## src/rtl/mips_pkg.sv

```systemverilog
// Shared encodings for the MIPS control path: opcodes, functs, ALU ops,
// multicycle FSM states and datapath mux selects.
package mips_pkg;

  localparam logic [5:0] OP_RTYPE = 6'b000000;
  localparam logic [5:0] OP_J     = 6'b000010;
  localparam logic [5:0] OP_BEQ   = 6'b000100;
  localparam logic [5:0] OP_ADDI  = 6'b001000;
  localparam logic [5:0] OP_LW    = 6'b100011;
  localparam logic [5:0] OP_SW    = 6'b101011;

  localparam logic [5:0] FN_ADD = 6'b100000;
  localparam logic [5:0] FN_SUB = 6'b100010;
  localparam logic [5:0] FN_AND = 6'b100100;
  localparam logic [5:0] FN_OR  = 6'b100101;
  localparam logic [5:0] FN_NOR = 6'b100111;
  localparam logic [5:0] FN_SLT = 6'b101010;

  localparam logic [3:0] ALU_AND = 4'b0000;
  localparam logic [3:0] ALU_OR  = 4'b0001;
  localparam logic [3:0] ALU_ADD = 4'b0010;
  localparam logic [3:0] ALU_SUB = 4'b0110;
  localparam logic [3:0] ALU_SLT = 4'b0111;
  localparam logic [3:0] ALU_NOR = 4'b1100;

  typedef enum logic [3:0] {
    ST_FETCH  = 4'd0,
    ST_DECODE = 4'd1,
    ST_MEMADR = 4'd2,
    ST_MEMRD  = 4'd3,
    ST_MEMWB  = 4'd4,
    ST_MEMWR  = 4'd5,
    ST_EXEC   = 4'd6,
    ST_ALUWB  = 4'd7,
    ST_BRANCH = 4'd8,
    ST_ADDIEX = 4'd9,
    ST_ADDIWB = 4'd10,
    ST_JUMP   = 4'd11
  } state_t;

  localparam logic       SRC_A_PC       = 1'b0;
  localparam logic       SRC_A_REG      = 1'b1;
  localparam logic [1:0] SRC_B_REG      = 2'b00;
  localparam logic [1:0] SRC_B_FOUR     = 2'b01;
  localparam logic [1:0] SRC_B_IMM      = 2'b10;
  localparam logic [1:0] SRC_B_IMM_SH2  = 2'b11;

  localparam logic [1:0] PC_SRC_ALU     = 2'b00;
  localparam logic [1:0] PC_SRC_ALUOUT  = 2'b01;
  localparam logic [1:0] PC_SRC_JUMP    = 2'b10;

  localparam logic       ADDR_PC        = 1'b0;
  localparam logic       ADDR_ALUOUT    = 1'b1;
  localparam logic       REG_DST_RT     = 1'b0;
  localparam logic       REG_DST_RD     = 1'b1;
  localparam logic       WB_ALUOUT      = 1'b0;
  localparam logic       WB_MDR         = 1'b1;

endpackage

```

## src/rtl/alu_decoder.sv

```systemverilog
// R-type funct field to ALU op translation; shared with the single-cycle control.
module alu_decoder
  import mips_pkg::*;
(
  input  logic [5:0] funct,
  output logic [3:0] alu_op,
  output logic       funct_valid
);

  // Unknown functs fall back to ADD so the datapath sees a harmless operation.
  always_comb begin
    alu_op      = ALU_ADD;
    funct_valid = 1'b1;
    case (funct)
      FN_ADD:  alu_op = ALU_ADD;
      FN_SUB:  alu_op = ALU_SUB;
      FN_AND:  alu_op = ALU_AND;
      FN_OR:   alu_op = ALU_OR;
      FN_NOR:  alu_op = ALU_NOR;
      FN_SLT:  alu_op = ALU_SLT;
      default: funct_valid = 1'b0;
    endcase
  end

endmodule

```

## src/rtl/mips_multicycle_ctrl.sv

```systemverilog
// Multicycle MIPS control FSM: sequences fetch/decode/execute/memory/writeback
// and drives every datapath select and strobe.
module mips_multicycle_ctrl
  import mips_pkg::*;
#(
  parameter int ALU_OP_W     = 4,
  parameter bit TRAP_ILLEGAL = 1'b1
) (
  input  logic                clk,
  input  logic                rst_n,
  input  logic [5:0]          opcode,
  input  logic [5:0]          funct,
  input  logic                zf,
  output logic [ALU_OP_W-1:0] alu_op,
  output logic                alu_src_a,
  output logic [1:0]          alu_src_b,
  output logic [1:0]          pc_src,
  output logic                pc_en,
  output logic                i_or_d,
  output logic                mem_read,
  output logic                mem_write,
  output logic                ir_write,
  output logic                reg_dst,
  output logic                mem_to_reg,
  output logic                reg_write,
  output logic                illegal,
  output logic [3:0]          state_dbg
);

  state_t     state_q, state_d;
  logic [3:0] dec_alu_op;
  logic       dec_funct_valid;

  alu_decoder u_alu_decoder (
    .funct       (funct),
    .alu_op      (dec_alu_op),
    .funct_valid (dec_funct_valid)
  );

  always_ff @(posedge clk) begin
    if (!rst_n) state_q <= ST_FETCH;
    else        state_q <= state_d;
  end

  always_comb begin
    state_d    = ST_FETCH;
    alu_op     = ALU_ADD;
    alu_src_a  = SRC_A_PC;
    alu_src_b  = SRC_B_REG;
    pc_src     = PC_SRC_ALU;
    pc_en      = 1'b0;
    i_or_d     = ADDR_PC;
    mem_read   = 1'b0;
    mem_write  = 1'b0;
    ir_write   = 1'b0;
    reg_dst    = REG_DST_RT;
    mem_to_reg = WB_ALUOUT;
    reg_write  = 1'b0;
    illegal    = 1'b0;

    case (state_q)
      ST_FETCH: begin
        mem_read  = 1'b1;
        ir_write  = 1'b1;
        alu_src_b = SRC_B_FOUR;
        pc_en     = 1'b1;
        state_d   = ST_DECODE;
      end
      ST_DECODE: begin
        // Speculatively form the branch target; BRANCH consumes it from ALUOut.
        alu_src_b = SRC_B_IMM_SH2;
        case (opcode)
          OP_LW, OP_SW: state_d = ST_MEMADR;
          OP_RTYPE:     state_d = ST_EXEC;
          OP_BEQ:       state_d = ST_BRANCH;
          OP_ADDI:      state_d = ST_ADDIEX;
          OP_J:         state_d = ST_JUMP;
          default: begin
            state_d = ST_FETCH;
            illegal = TRAP_ILLEGAL;
          end
        endcase
      end
      ST_MEMADR: begin
        alu_src_a = SRC_A_REG;
        alu_src_b = SRC_B_IMM;
        state_d   = (opcode == OP_LW) ? ST_MEMRD : ST_MEMWR;
      end
      ST_MEMRD: begin
        i_or_d   = ADDR_ALUOUT;
        mem_read = 1'b1;
        state_d  = ST_MEMWB;
      end
      ST_MEMWB: begin
        mem_to_reg = WB_MDR;
        reg_write  = 1'b1;
      end
      ST_MEMWR: begin
        i_or_d    = ADDR_ALUOUT;
        mem_write = 1'b1;
      end
      ST_EXEC: begin
        alu_src_a = SRC_A_REG;
        alu_op    = dec_alu_op;
        if (dec_funct_valid) begin
          state_d = ST_ALUWB;
        end else begin
          state_d = ST_FETCH;
          illegal = TRAP_ILLEGAL;
        end
      end
      ST_ALUWB: begin
        reg_dst   = REG_DST_RD;
        reg_write = 1'b1;
      end
      ST_BRANCH: begin
        alu_src_a = SRC_A_REG;
        alu_op    = ALU_SUB;
        pc_src    = PC_SRC_ALUOUT;
        pc_en     = zf;
      end
      ST_ADDIEX: begin
        alu_src_a = SRC_A_REG;
        alu_src_b = SRC_B_IMM;
        state_d   = ST_ADDIWB;
      end
      ST_ADDIWB: begin
        reg_write = 1'b1;
      end
      ST_JUMP: begin
        pc_src = PC_SRC_JUMP;
        pc_en  = 1'b1;
      end
      default: state_d = ST_FETCH;
    endcase

    // Reset masks everything so an aborted instruction leaves no partial writes.
    if (!rst_n) begin
      alu_op     = ALU_ADD;
      alu_src_a  = 1'b0;
      alu_src_b  = 2'b00;
      pc_src     = 2'b00;
      pc_en      = 1'b0;
      i_or_d     = 1'b0;
      mem_read   = 1'b0;
      mem_write  = 1'b0;
      ir_write   = 1'b0;
      reg_dst    = 1'b0;
      mem_to_reg = 1'b0;
      reg_write  = 1'b0;
      illegal    = 1'b0;
      state_d    = ST_FETCH;
    end
  end

  assign state_dbg = state_q;

endmodule

```

## config.mk

```make
export PLATFORM = ihp-sg13g2
export DESIGN_NAME = mips_multicycle_ctrl
export DESIGN_NICKNAME = d
export VERILOG_FILES = /design/src/rtl/mips_pkg.sv /design/src/rtl/alu_decoder.sv /design/src/rtl/mips_multicycle_ctrl.sv
export SDC_FILE = /design/constraint.sdc
export NUM_CORES = 1
export LEC_CHECK = 0
export BUFFER_PORTS_ARGS = -buffer_cell sg13g2_buf_2
export CAP_MARGIN = 20
export CORE_AREA = 18 18 81 84
export DETAILED_ROUTE_END_ITERATION = 6
export DIE_AREA = 0 0 99 102
export PLACE_DENSITY = 0.58
export SLEW_MARGIN = 20
export SYNTH_ARGS = -nofsm -noshare
export SYNTH_HDL_FRONTEND = slang
export SYNTH_HIERARCHICAL = 1
export SYNTH_SLANG_ARGS = --single-unit
export TNS_END_PERCENT = 5
```

## constraint.sdc

```tcl
create_clock -name clk -period 1.07 [get_ports clk]
set_input_delay 0.0535 -clock clk [delete_from_list [all_inputs] [get_ports clk]]
set_output_delay 0.0535 -clock clk [all_outputs]
set_load 0.02 [all_outputs]
```

After elaboration in Yosys (flattened, before gate mapping):

Index checks and enable logic that the tools add are counted.

* muxes and demuxes: 34
* reduce and logical (&&, ||, !) cells: 11
* equality and inequality tests: 22

Operators by type and width (count)
* $eq 6x6->1 const B: 8
* $pmux 4 s5: 2
* $pmux 4 s6: 1
* $mux 1: 21
* $eq 4x3->1 const B: 4
* $eq 4x4->1 const B: 4
* $reduce_or 6->1: 2
* $reduce_or 2->1: 5
* $eq 4x2->1 const B: 2
* $pmux 4 s2: 1
* $eq 6x2->1 const B: 1
* $eq 6x3->1 const B: 1
* $eq 6x4->1 const B: 1
* $logic_not 6->1: 1
* $mux 3: 2
* $pmux 2 s3: 1
* $eq 4x1->1 const B: 1
* $logic_not 4->1: 1
* $mux 2: 2
* $mux 4: 1
* $pmux 1 s2: 2
* $pmux 2 s2: 1
* $reduce_or 4->1: 1
* $reduce_or 3->1: 1

* bits of input ports: 15
* register bits: 4
* logic and storage cells: 68

Depth between registers and ports, before layout:

Gate-level depths: netlist of run 1.

* word-level depth: 6
* depth in mapped cells: 7
* depth with buffers taken out: 7

Hierarchy:

Netlist of run 1, hierarchy kept.

Modules (own cells, without submodules)
* mips_multicycle_ctrl: area an instance 1034.2 um2, instances 1, cells an instance 90, sequential area each 196.0 um2
* alu_decoder: area an instance 161.5 um2, instances 1, cells an instance 16, sequential area each 0.0 um2

Worst setup path after synthesis of run 1:

No wires, ideal clock.

* path kind: flip-flop to output port
* start point: reg state_q[3] (netlist: state_dbg[3])
* end point: out alu_op[2]
* arrival: 0.911 ns
* slack: 0.106 ns
* data required time: 1.016 ns
* path buffers: 1
* cell stages (with the launch flop): 5
* cell sequence: dfrbpq_1 -> buf_8 -> nand3b_1 -> nor3_1 -> a21o_1

* word-level cells in the longest chain between the ends: 3
* elaborated cells on any way between the ends: 4
* those cells by class: 2 x eq/ne; 2 x mux

RTL lines
* start, declared: line mips_multicycle_ctrl.sv:30 `state_t state_q, state_d;`
* start signal, assigned: line mips_multicycle_ctrl.sv:42 `else state_q <= state_d;`
* $eq 4x4->1 or $eq 4x3->1 (tied branches): line mips_multicycle_ctrl.sv:61 `case (state_q)`
* $pmux 4 s2 *: line mips_multicycle_ctrl.sv:61
* $mux 4 *: line mips_multicycle_ctrl.sv:138 `if (!rst_n) begin`
* end, declared: line mips_multicycle_ctrl.sv:14 `output logic [ALU_OP_W-1:0] alu_op,`

Mark *: on every way between the ends. The rest lies on a longest branch, timed or not.

Worst setup path after layout of run 1:

* start point: reg state_q[0] (netlist: state_dbg[0])
* end point: out reg_write

* word-level cells in the longest chain between the ends: 4
* elaborated cells on any way between the ends: 6
* those cells by class: 3 x eq/ne; 2 x mux; 1 x reduce/logical

RTL lines
* $eq 4x4->1 or $eq 4x3->1 (tied branches): line mips_multicycle_ctrl.sv:61
* $reduce_or 3->1 (no line) *
* $mux 1 *: line mips_multicycle_ctrl.sv:61
* $mux 1 *: line mips_multicycle_ctrl.sv:138
* end, declared: line mips_multicycle_ctrl.sv:25 `output logic reg_write,`

Marks and branches as above.

==> results of run 1 <==
[path summary, 6_finish.rpt]
check,startpoint,cells past startpoint,to
worst max register to register,state_dbg[2]$_SDFF_PN0_,5,state_dbg[2]$_SDFF_PN0_
worst max-delay path,state_dbg[0]$_SDFF_PN0_,6,reg_write
worst min-delay path,rst_n,3,state_dbg[0]$_SDFF_PN0_
worst min register to register,state_dbg[3]$_SDFF_PN0_,3,state_dbg[0]$_SDFF_PN0_
[worst max-delay path, cell delays in order (launching register included)]
cell	delay [ns]
dfrbpq_2	0.24
buf_4	0.13
nand2_1	0.08
or2_1	0.12
o21ai_1	0.04
and2_1	0.10
buf_2	0.09
[placed cells by master (no fill, tap or decap), drive strengths merged, types with 5 or more instances in the layout]
master,synthesis,layout
o21ai,13,13
nor2,14,14
nand3b,6,6
a21oi,7,7
nand2b,13,13
and2,7,7
nor3,5,5
nand2,5,5
buf,4,52
[logic make-up (layout without fill, tap and decap cells)]
kind of cell / count (synthesis) / count (layout)
AND/OR/NAND/NOR: 65 / 65
AO/OA/AOI/OAI: 23 / 23
buffers and inverters: 8 / 56
flip-flops: 4 / 4
XOR/XNOR: 3 / 3
multiplexers: 2 / 2
other: 1 / 4
[cell type report]
class	instances	area [um^2]
clock buffers	3	27.2
inverters	4	21.8
tie cells	4	29.0
fillers	280	2380
flip-flops and latches	4	200
repair buffers	49	432
multi-input cells	93	925
[power groups by stage]
stage | clock network (mW) | registers, mW | logic, mW
floorplan | 0 | 0.213 | 0.0746
global placement | 0 | 0.214 | 0.125
detailed placement | 0 | 0.214 | 0.127
CTS | 0.0878 | 0.213 | 0.128
global route | 0.0957 | 0.215 | 0.146
finish | 0.0872 | 0.214 | 0.132
[what timing repair did]
item / CTS / global route
resized for setup: 0 / 5
hold buffers: 0 / 0
pin swaps: 0 / 1
setup buffers: 1 / 5
setup endpoints to repair: 1 / 4
[routing by layer]
metal | GRT usage | part of all wire | routed length [um] | up-vias
Metal4 | 0 | 0.0021 | 7 | 0
Metal2 | 0.126 | 0.61 | 2010 | 361
Metal1 | - | - | - | 464
Metal3 | 0.0576 | 0.39 | 1280 | 2
Metal5 | 0 | 0 | 0 | -
[metrics by stage]
stage | cell area [um^2] | hold slack (ns) | utilization | setup slack, ns | power, mW
2_1_floorplan | 1220 | 0.145 | - | 0.106 | 0.288
3_3_place_gp | 1540 | 0.273 | 0.385 | 0.114 | 0.340
6_report | 1630 | 0.140 | 0.408 | 0.0912 | 0.434
3_5_place_dp | 1540 | 0.276 | 0.385 | 0.0993 | 0.342
5_1_grt | 1630 | 0.148 | 0.408 | -0.00608 | 0.456
4_1_cts | 1580 | 0.137 | 0.394 | 0.0139 | 0.428
==> summary.txt, run 1 <==
Run status
  – Status: completed

Clock tree
  – Clock root buffer: buf_2
  – CTS tree: done
  – TritonCTS buffer count: 3
  – Clock slew at reported path FFs: 0.03 ns
  – Clock Tree Buf Depth: 2
  – Worst skew pair latency: 0.13 ns
  – Clock H-tree levels: 1
  – Clock Sinks: 4

Drt
  – Drt via density: 5.27
  – Post-route ant nets: 0
  – WL final: 3300 um
  – Initial drt markers: 43
  – Avg WL per Cell: 21.0 um
  – Vias after detailed routing: 827
  – Pre-Repair DR Iteration Count: 4
  – Final routed DRC violation total: 0

Timing
  – Setup Viol. Count Final: 0
  – Final Slew Violations: 0
  – RSZ-0062 raised after global routing: true
  – Max Fclk: 1.02 GHz
  – Period minus WS final: 0.979 ns
  – Slew headroom: 0.920
  – Slew @ Worst Pin: 0.200 ns
  – Clock Skews: 0.000890 ns
  – Final worst path period share: 0.915
  – Fin Setup TNS: 0 ns
  – Pins over their fanout limit: 0
  – Final hold vios: 0

Critical path
  – CP arrival: 0.93 ns
  – Critical path endpoint category: output port
  – Maximum net fanout on the critical path: 8
  – Worst Path Required: 1.02 ns
  – Crit start category: flip-flop
  – Reg2reg setup slack: 0.16 ns
  – Worst setup path category: reg -> out

Global route
  – Largest net degree at the start of global routing: 9
  – Grt total ovfl: 0
  – Initial antenna violation count: 0
  – First-pass GRT wire length: 5150 um
  – All-Layer GR Usage: 0.0441
  – Vias in the first global route: 855

Die
  – Die width: 99 um
  – Die Ht: 102 um
  – Die Area: 10100 um^2
  – Core Footprint: 4010 um^2
  – IO Count: 37
  – Initial core utilization: 0.298
  – Well Taps: 0
  – Row Count: 17

Finish
  – Post-Layout Cell Count: 157
  – Antenna fix cells: 0
  – Share of cells above drive strength 1: 0.318
  – Max FFs per register: 4
  – Nets: 174
  – P&R area growth vs syn: 36.7%

Place
  – Post-DP HPWL: 2700 um
  – Placed insts: 148
  – # port buffers: 36
  – GP Congestion: 0.518

Pwr
  – Reg power frac: 0.494
  – Switch Pwr: 0.110 mW
  – Pint: 0.324 mW
  – Clock share of power: 0.201
  – PwrDens: 265 nW/um^2
  – Max VDD drop: 1.58 mV
  – Logic pwr share: 0.305
  – Leak Pwr: 153 nW
  – Switching share of power: 0.253

Logic synthesis
  – Top post-synthesis cells by area: dfrbpq_1, o21ai_1, nand2b_1, nor2_1, nand3b_1
  – Compound-gate portion of the synthesized area: 0.182
  – Post-synthesis simple-gate area fraction: 0.517
  – Yosys synthesis warning count: 4
  – Yosys top cell area share: 0.164
  – Largest family of logic cells by synthesized area: simple AND/OR/NAND/NOR gates
  – Post-synthesis cell count: 106
  – Post-synthesis mux area share: 0.0319
  – XOR/XNOR Fraction of Synth Area: 0.0364
  – Syn_area_per_cell: 11.3 um^2
  – Ys flop type: dfrbpq_1
  – Mapped Area: 1200 um^2
  – Sequential fraction of the synthesis area: 0.164
  – Synth top cells by count: nor2_1, o21ai_1, nand2b_1
  – Yosys reg bits: 4
  – Cell variety after synth: 31
  – Cell taking the most area after synthesis: dfrbpq_1

Job
  – Max-Cap Viols: 0

Worst hold path
  – Worst min-delay path class: in -> reg
(Power assumes the default switching activity.)
==> run 2: changes to the inputs <==
--- a/config.mk
+++ b/config.mk
@@ -11,6 +11,7 @@
 export DETAILED_ROUTE_END_ITERATION = 6
 export DIE_AREA = 0 0 99 102
 export PLACE_DENSITY = 0.58
+export RECOVER_POWER = 100
 export SLEW_MARGIN = 20
 export SYNTH_ARGS = -nofsm -noshare
 export SYNTH_HDL_FRONTEND = slang
==> summary.txt, run 2 (synthesized netlist as in run 1, its figures left out) <==
Timing
  – Final hold vios: 0 (unchanged)
  – Slew headroom: 0.920 (about the same)
  – Max Fclk: 1.02 GHz (unchanged)
  – RSZ-0062 raised after global routing: true (unchanged)
  – Period minus WS final: 0.979 ns (about the same)
  – Final worst path period share: 0.915 (about the same)
  – Clock Skews: 0.000890 ns (about the same)
  – Setup ws final: 0.0912 ns (about the same)
  – Slew @ Worst Pin: 0.200 ns (about the same)
  – Setup Viol. Count Final: 0 (unchanged)
  – Final Slew Violations: 0 (unchanged)
  – Pins over their fanout limit: 0 (unchanged)

Critical path
  – Worst setup path category: reg -> out (unchanged)
  – CP arrival: 0.93 ns (about the same)
  – Critical path endpoint category: output port (unchanged)
  – Worst Reg-to-Reg Cells: 5 (unchanged)
  – Crit start category: flip-flop (unchanged)
  – Maximum net fanout on the critical path: 8 (unchanged)
  – Worst Path Required: 1.02 ns (about the same)

Die
  – Initial core utilization: 0.298 (unchanged)
  – Die width: 99 um (unchanged)
  – Die Area: 10100 um^2 (unchanged)
  – Well Taps: 0 (unchanged)
  – Row Count: 17 (unchanged)
  – Core Footprint: 4010 um^2 (unchanged)
  – IO Count: 37 (unchanged)
  – Die Ht: 102 um (unchanged)

Clock tree
  – Clock Tree Buf Depth: 2 (unchanged)
  – Clock H-tree levels: 1 (unchanged)
  – Clock root buffer: buf_2 (unchanged)
  – CTS tree: done (unchanged)
  – Worst skew pair latency: 0.13 ns (about the same)
  – Clock slew at reported path FFs: 0.03 ns (about the same)
  – Clock Sinks: 4 (unchanged)
  – TritonCTS buffer count: 3 (unchanged)

Global route
  – Grt total ovfl: 0 (unchanged)
  – All-Layer GR Usage: 0.0441 (unchanged)
  – First-pass GRT wire length: 5150 um (unchanged)
  – Largest net degree at the start of global routing: 9 (unchanged)
  – Initial antenna violation count: 0 (unchanged)
  – Vias in the first global route: 855 (unchanged)

Pwr
  – Leak Pwr: 153 nW (about the same)
  – Switching share of power: 0.253 (about the same)
  – PwrDens: 266 nW/um^2 (was 265 nW/um^2)
  – Switch Pwr: 0.110 mW (about the same)
  – Power Total: 0.434 mW (about the same)
  – Reg power frac: 0.494 (about the same)
  – Clock share of power: 0.201 (about the same)
  – Max VDD drop: 1.58 mV (unchanged)
  – Logic pwr share: 0.305 (about the same)
  – Pint: 0.324 mW (about the same)

Worst hold path
  – Worst min-delay path class: in -> reg (unchanged)
  – Hold path cells: 3 (unchanged)

Drt
  – Top routing layer in use: Metal4 (unchanged)
  – Post-route ant nets: 0 (unchanged)
  – WL final: 3300 um (about the same)
  – Final routed DRC violation total: 0 (unchanged)
  – Metal2 WL: 2010 um (about the same)
  – Vias after detailed routing: 828 (was 827)
  – Drt via density: 5.27 (about the same)
  – Initial drt markers: 43 (unchanged)
  – DR WL Metal3: 1280 um (unchanged)
  – Pre-Repair DR Iteration Count: 4 (unchanged)
  – Routed wl Metal4: 7 um (unchanged)
  – Avg WL per Cell: 21.0 um (about the same)

Finish
  – Commonest non-fill, non-tap cell in the layout: buf_2 (unchanged)
  – P&R area growth vs syn: 36.6% (was 36.7%)
  – Antenna fix cells: 0 (unchanged)
  – Nets: 174 (unchanged)
  – Filler cell count: 281 (was 280)
  – Final instance area: 1630 um^2 (about the same)
  – Post-Layout Cell Count: 157 (unchanged)
  – Share of cells above drive strength 1: 0.312 (was 0.318)
  – Max FFs per register: 4 (unchanged)
  – Commonest cells after routing, fill and taps aside: buf_2, o21ai_1, nor2_1 (unchanged)
  – Utilization after layout: 0.407 (was 0.408)

Place
  – Post-DP HPWL: 2700 um (unchanged)
  – Placed insts: 148 (unchanged)
  – GP Congestion: 0.518 (unchanged)
  – Dpl ws: 0.0993 ns (unchanged)
  – # port buffers: 36 (unchanged)
  – Placed inst area: 1540 um^2 (unchanged)

Job
  – Max-Cap Viols: 0 (unchanged)

Run status
  – Status: completed (unchanged)
run 2: final cells by class:
| type | count | area [um^2] | area share |
|---|---|---|---|
| clock buffer | 3 | 27.2 | 0.0167 |
| inverter | 4 | 21.8 | 0.0133 |
| multi-input combinational | 93 | 925 | 0.567 |
| sequential | 4 | 200 | 0.122 |
| tie | 4 | 29.0 | 0.0178 |
| timing repair buffer | 49 | 430 | 0.263 |
run 2: layer usage:
| layer | vias to the layer above | global-route usage |
|---|---|---|
| Metal2 | 362 | 0.126 |
| Metal3 | 2 | 0.0576 |
| Metal4 | 0 | 0 |
| Metal1 | 464 | - |
| Metal5 | - | 0 |
run 2: through the flow:
| stage | hold slack [ns] | TNS, ns |
|---|---|---|
| finish | 0.140 | 0 |
| floorplan | 0.145 | 0 |
| detailed placement | 0.276 | 0 |
| global placement | 0.273 | 0 |
| global route | 0.148 | -0.00608 |
| CTS | 0.137 | 0 |
run 2: power groups by stage:
stage | logic (mW) | registers (mW) | clock network [mW]
after floorplan | 0.0746 | 0.213 | 0
after global placement | 0.125 | 0.214 | 0
after detailed placement | 0.127 | 0.214 | 0
after CTS | 0.128 | 0.213 | 0.0878
after global routing | 0.146 | 0.215 | 0.0957
final | 0.132 | 0.214 | 0.0872
run 2: worst paths after layout:
kind	from	endpoint	slack [ns]
worst max-delay path	state_dbg[0]$_SDFF_PN0_	reg_write	0.09
worst min-delay path	rst_n	state_dbg[0]$_SDFF_PN0_	0.14
worst max register to register	state_dbg[2]$_SDFF_PN0_	state_dbg[2]$_SDFF_PN0_	0.17
worst min register to register	state_dbg[3]$_SDFF_PN0_	state_dbg[0]$_SDFF_PN0_	0.45
run 2: critical path, cell delays in order (launching register included):
cell	delay, ns
dfrbpq_2	0.24
buf_4	0.13
nand2_1	0.08
or2_1	0.12
o21ai_1	0.04
and2_1	0.10
buf_2	0.09
run 2: repair_timing:
item                       in CTS  in global routing
hold buffers                    0                  0
setup endpoints to repair       1                  4
setup buffers                   1                  5
gates resized for setup         0                  5
pin swaps                       0                  1
==> run 3: changes to the inputs <==
==> constraint.sdc (replaced) <==
create_clock -name clk -period 1.2 [get_ports clk]
set_input_delay 0.06 -clock clk [delete_from_list [all_inputs] [get_ports clk]]
set_output_delay 0.06 -clock clk [all_outputs]
set_load 0.1 [all_outputs]
==> summary.txt, run 3 (synthesized netlist as in run 1, its figures left out) <==
Run status
  – Status: completed (unchanged)

Timing
  – Fin Setup TNS: 0 ns (unchanged)
  – Max Fclk: 0.893 GHz
  – Final worst path period share: 0.933
  – Period minus WS final: 1.12 ns
  – Setup Viol. Count Final: 0 (unchanged)
  – Pins over their fanout limit: 0 (unchanged)
  – Final Slew Violations: 0 (unchanged)
  – Final hold vios: 0 (unchanged)
  – Slew headroom: 0.827 (was 0.920)
  – Clock Skews: 0.00760 ns (was 0.000890 ns)
  – Slew @ Worst Pin: 0.434 ns (was 0.200 ns)
  – RSZ-0062 raised after global routing: true (unchanged)

Drt
  – Initial drt markers: 36 (was 43)
  – Pre-Repair DR Iteration Count: 4 (unchanged)
  – Top routing layer in use: Metal4 (unchanged)
  – Metal2 WL: 2010 um (about the same)
  – Routed wl Metal4: 30 um (was 7 um)
  – WL final: 3320 um (was 3300 um)
  – Vias after detailed routing: 829 (was 828)
  – Avg WL per Cell: 21.8 um (was 21.0 um)
  – Final routed DRC violation total: 0 (unchanged)
  – Drt via density: 5.45 (was 5.27)
  – Post-route ant nets: 0 (unchanged)
  – DR WL Metal3: 1280 um (about the same)

Critical path
  – Crit start category: flip-flop (unchanged)
  – Bufs and invs on worst path: 3 (was 2)
  – CP startpoint: state_dbg[2]$_SDFF_PN0_ (was state_dbg[0]$_SDFF_PN0_)
  – Slowest cell on crit path: dfrbpq_2 (unchanged)
  – Worst setup path category: reg -> out (unchanged)
  – Worst Path Required: 1.14 ns (was 1.02 ns)
  – CP arrival: 1.06 ns (was 0.93 ns)
  – CP top delay family: buffers and inverters (was simple AND/OR/NAND/NOR gates)
  – Maximum net fanout on the critical path: 7 (was 8)
  – Critical path endpoint category: output port (unchanged)
  – CP peak stage delay: 0.20 ns (was 0.24 ns)
  – Crit path cell chain: buf_2 -> buf_1 -> nor3_2 -> o21ai_1 -> o21ai_1 -> buf_16 (was buf_4 -> nand2_1 -> or2_1 -> o21ai_1 -> and2_1 -> buf_2)
  – Most frequent cell on the critical path: o21ai_1
  – RR Startpoint: state_dbg[2]$_SDFF_PN0_ (unchanged)

Die
  – Die width: 99 um (unchanged)
  – Well Taps: 0 (unchanged)
  – Die Ht: 102 um (unchanged)
  – Core Footprint: 4010 um^2 (unchanged)
  – Initial core utilization: 0.298 (unchanged)
  – IO Count: 37 (unchanged)
  – Row Count: 17 (unchanged)
  – Die Area: 10100 um^2 (unchanged)

Pwr
  – Switching share of power: 0.353 (was 0.253)
  – Switch Pwr: 0.160 mW (was 0.110 mW)
  – Max VDD drop: 2.53 mV (was 1.58 mV)
  – Leak Pwr: 149 nW (was 153 nW)
  – Power Total: 0.454 mW (was 0.434 mW)
  – Pint: 0.293 mW (was 0.324 mW)
  – Logic pwr share: 0.393 (was 0.305)
  – PwrDens: 275 nW/um^2 (was 266 nW/um^2)
  – Reg power frac: 0.418 (was 0.494)
  – Clock share of power: 0.189 (was 0.201)

Worst hold path
  – HP Start: rst_n (unchanged)
  – Worst min-delay path class: in -> reg (unchanged)

Clock tree
  – Clock Sinks: 4 (unchanged)
  – TritonCTS buffer count: 3 (unchanged)
  – Hold_buf cts: 0 (unchanged)
  – Clock slew at reported path FFs: 0.04 ns (was 0.03 ns)
  – CTS tree: done (unchanged)
  – # Post-CTS Setup Buffers: 0 (was 1)
  – Clock H-tree levels: 1 (unchanged)
  – Post-CTS Resized: 0 (unchanged)
  – Worst skew pair latency: 0.14 ns (was 0.13 ns)
  – Clock Tree Buf Depth: 2 (unchanged)
  – Clock root buffer: buf_2 (unchanged)

Finish
  – P&R area growth vs syn: 37.9% (was 36.6%)
  – Commonest cells after routing, fill and taps aside: buf_2, o21ai_1, nor2_1 (unchanged)
  – Share of cells above drive strength 1: 0.316 (was 0.312)
  – Nets: 169 (was 174)
  – Max FFs per register: 4 (unchanged)
  – Commonest non-fill, non-tap cell in the layout: buf_2 (unchanged)
  – Utilization after layout: 0.411 (was 0.407)
  – Antenna fix cells: 0 (unchanged)

Global route
  – Initial antenna violation count: 0 (unchanged)
  – All-Layer GR Usage: 0.0462 (was 0.0441)
  – Grt total ovfl: 0 (unchanged)
  – First-pass GRT wire length: 5190 um (was 5150 um)
  – Vias in the first global route: 837 (was 855)
  – Largest net degree at the start of global routing: 9 (unchanged)

Place
  – Post-DP HPWL: 2830 um (was 2700 um)
  – # port buffers: 36 (unchanged)
  – GP Congestion: 0.509 (was 0.518)

Job
  – Max-Cap Viols: 0 (unchanged)
-- run 3: metrics by stage --
stage	worst slack (ns)	cells	area (um^2)	hold slack, ns
2_1_floorplan	-0.349	109	1270	0.152
3_3_place_gp	0.220	149	1630	0.282
3_5_place_dp	0.179	149	1630	0.284
4_1_cts	0.0449	152	1660	0.141
5_1_grt	-0.00960	152	1650	0.147
6_report	0.0803	152	1650	0.141
-- run 3: power groups by stage --
stage | sequential (mW) | combinational, mW | clock (mW)
global route | 0.190 | 0.189 | 0.0958
floorplan | 0.202 | 0.115 | 0
CTS | 0.190 | 0.180 | 0.0878
global placement | 0.192 | 0.177 | 0
finish | 0.190 | 0.178 | 0.0858
detailed placement | 0.192 | 0.179 | 0
-- run 3: layer usage --
metal   global-route usage  vias up
Metal1                   -      454
Metal4                   0        0
Metal3              0.0583        9
Metal5                   0        -
Metal2               0.134      366
-- run 3: worst paths after layout --
kind / cells after the start / slack, ns / end
max reg2reg: 6 / 0.28 / state_dbg[2]$_SDFF_PN0_
min: 3 / 0.14 / state_dbg[0]$_SDFF_PN0_
min reg2reg: 3 / 0.45 / state_dbg[2]$_SDFF_PN0_
max: 6 / 0.08 / illegal
-- run 3: layout make-up --
type / instances / area, um^2
Clock buffer: 3 / 27.2
Fill cell: 295 / 2360
Inverter: 4 / 21.8
Multi-Input combinational cell: 93 / 938
Sequential cell: 4 / 203
Tie cell: 4 / 29.0
Timing Repair Buffer: 44 / 430
-- run 3: worst reg2reg max path, delay by kind of cell, from the launching register on --
kind	cells	stage delay [ns]
flip-flops	1	0.21
AO/OA/AOI/OAI	2	0.19
AND/OR/NAND/NOR	2	0.18
buffers and inverters	2	0.23
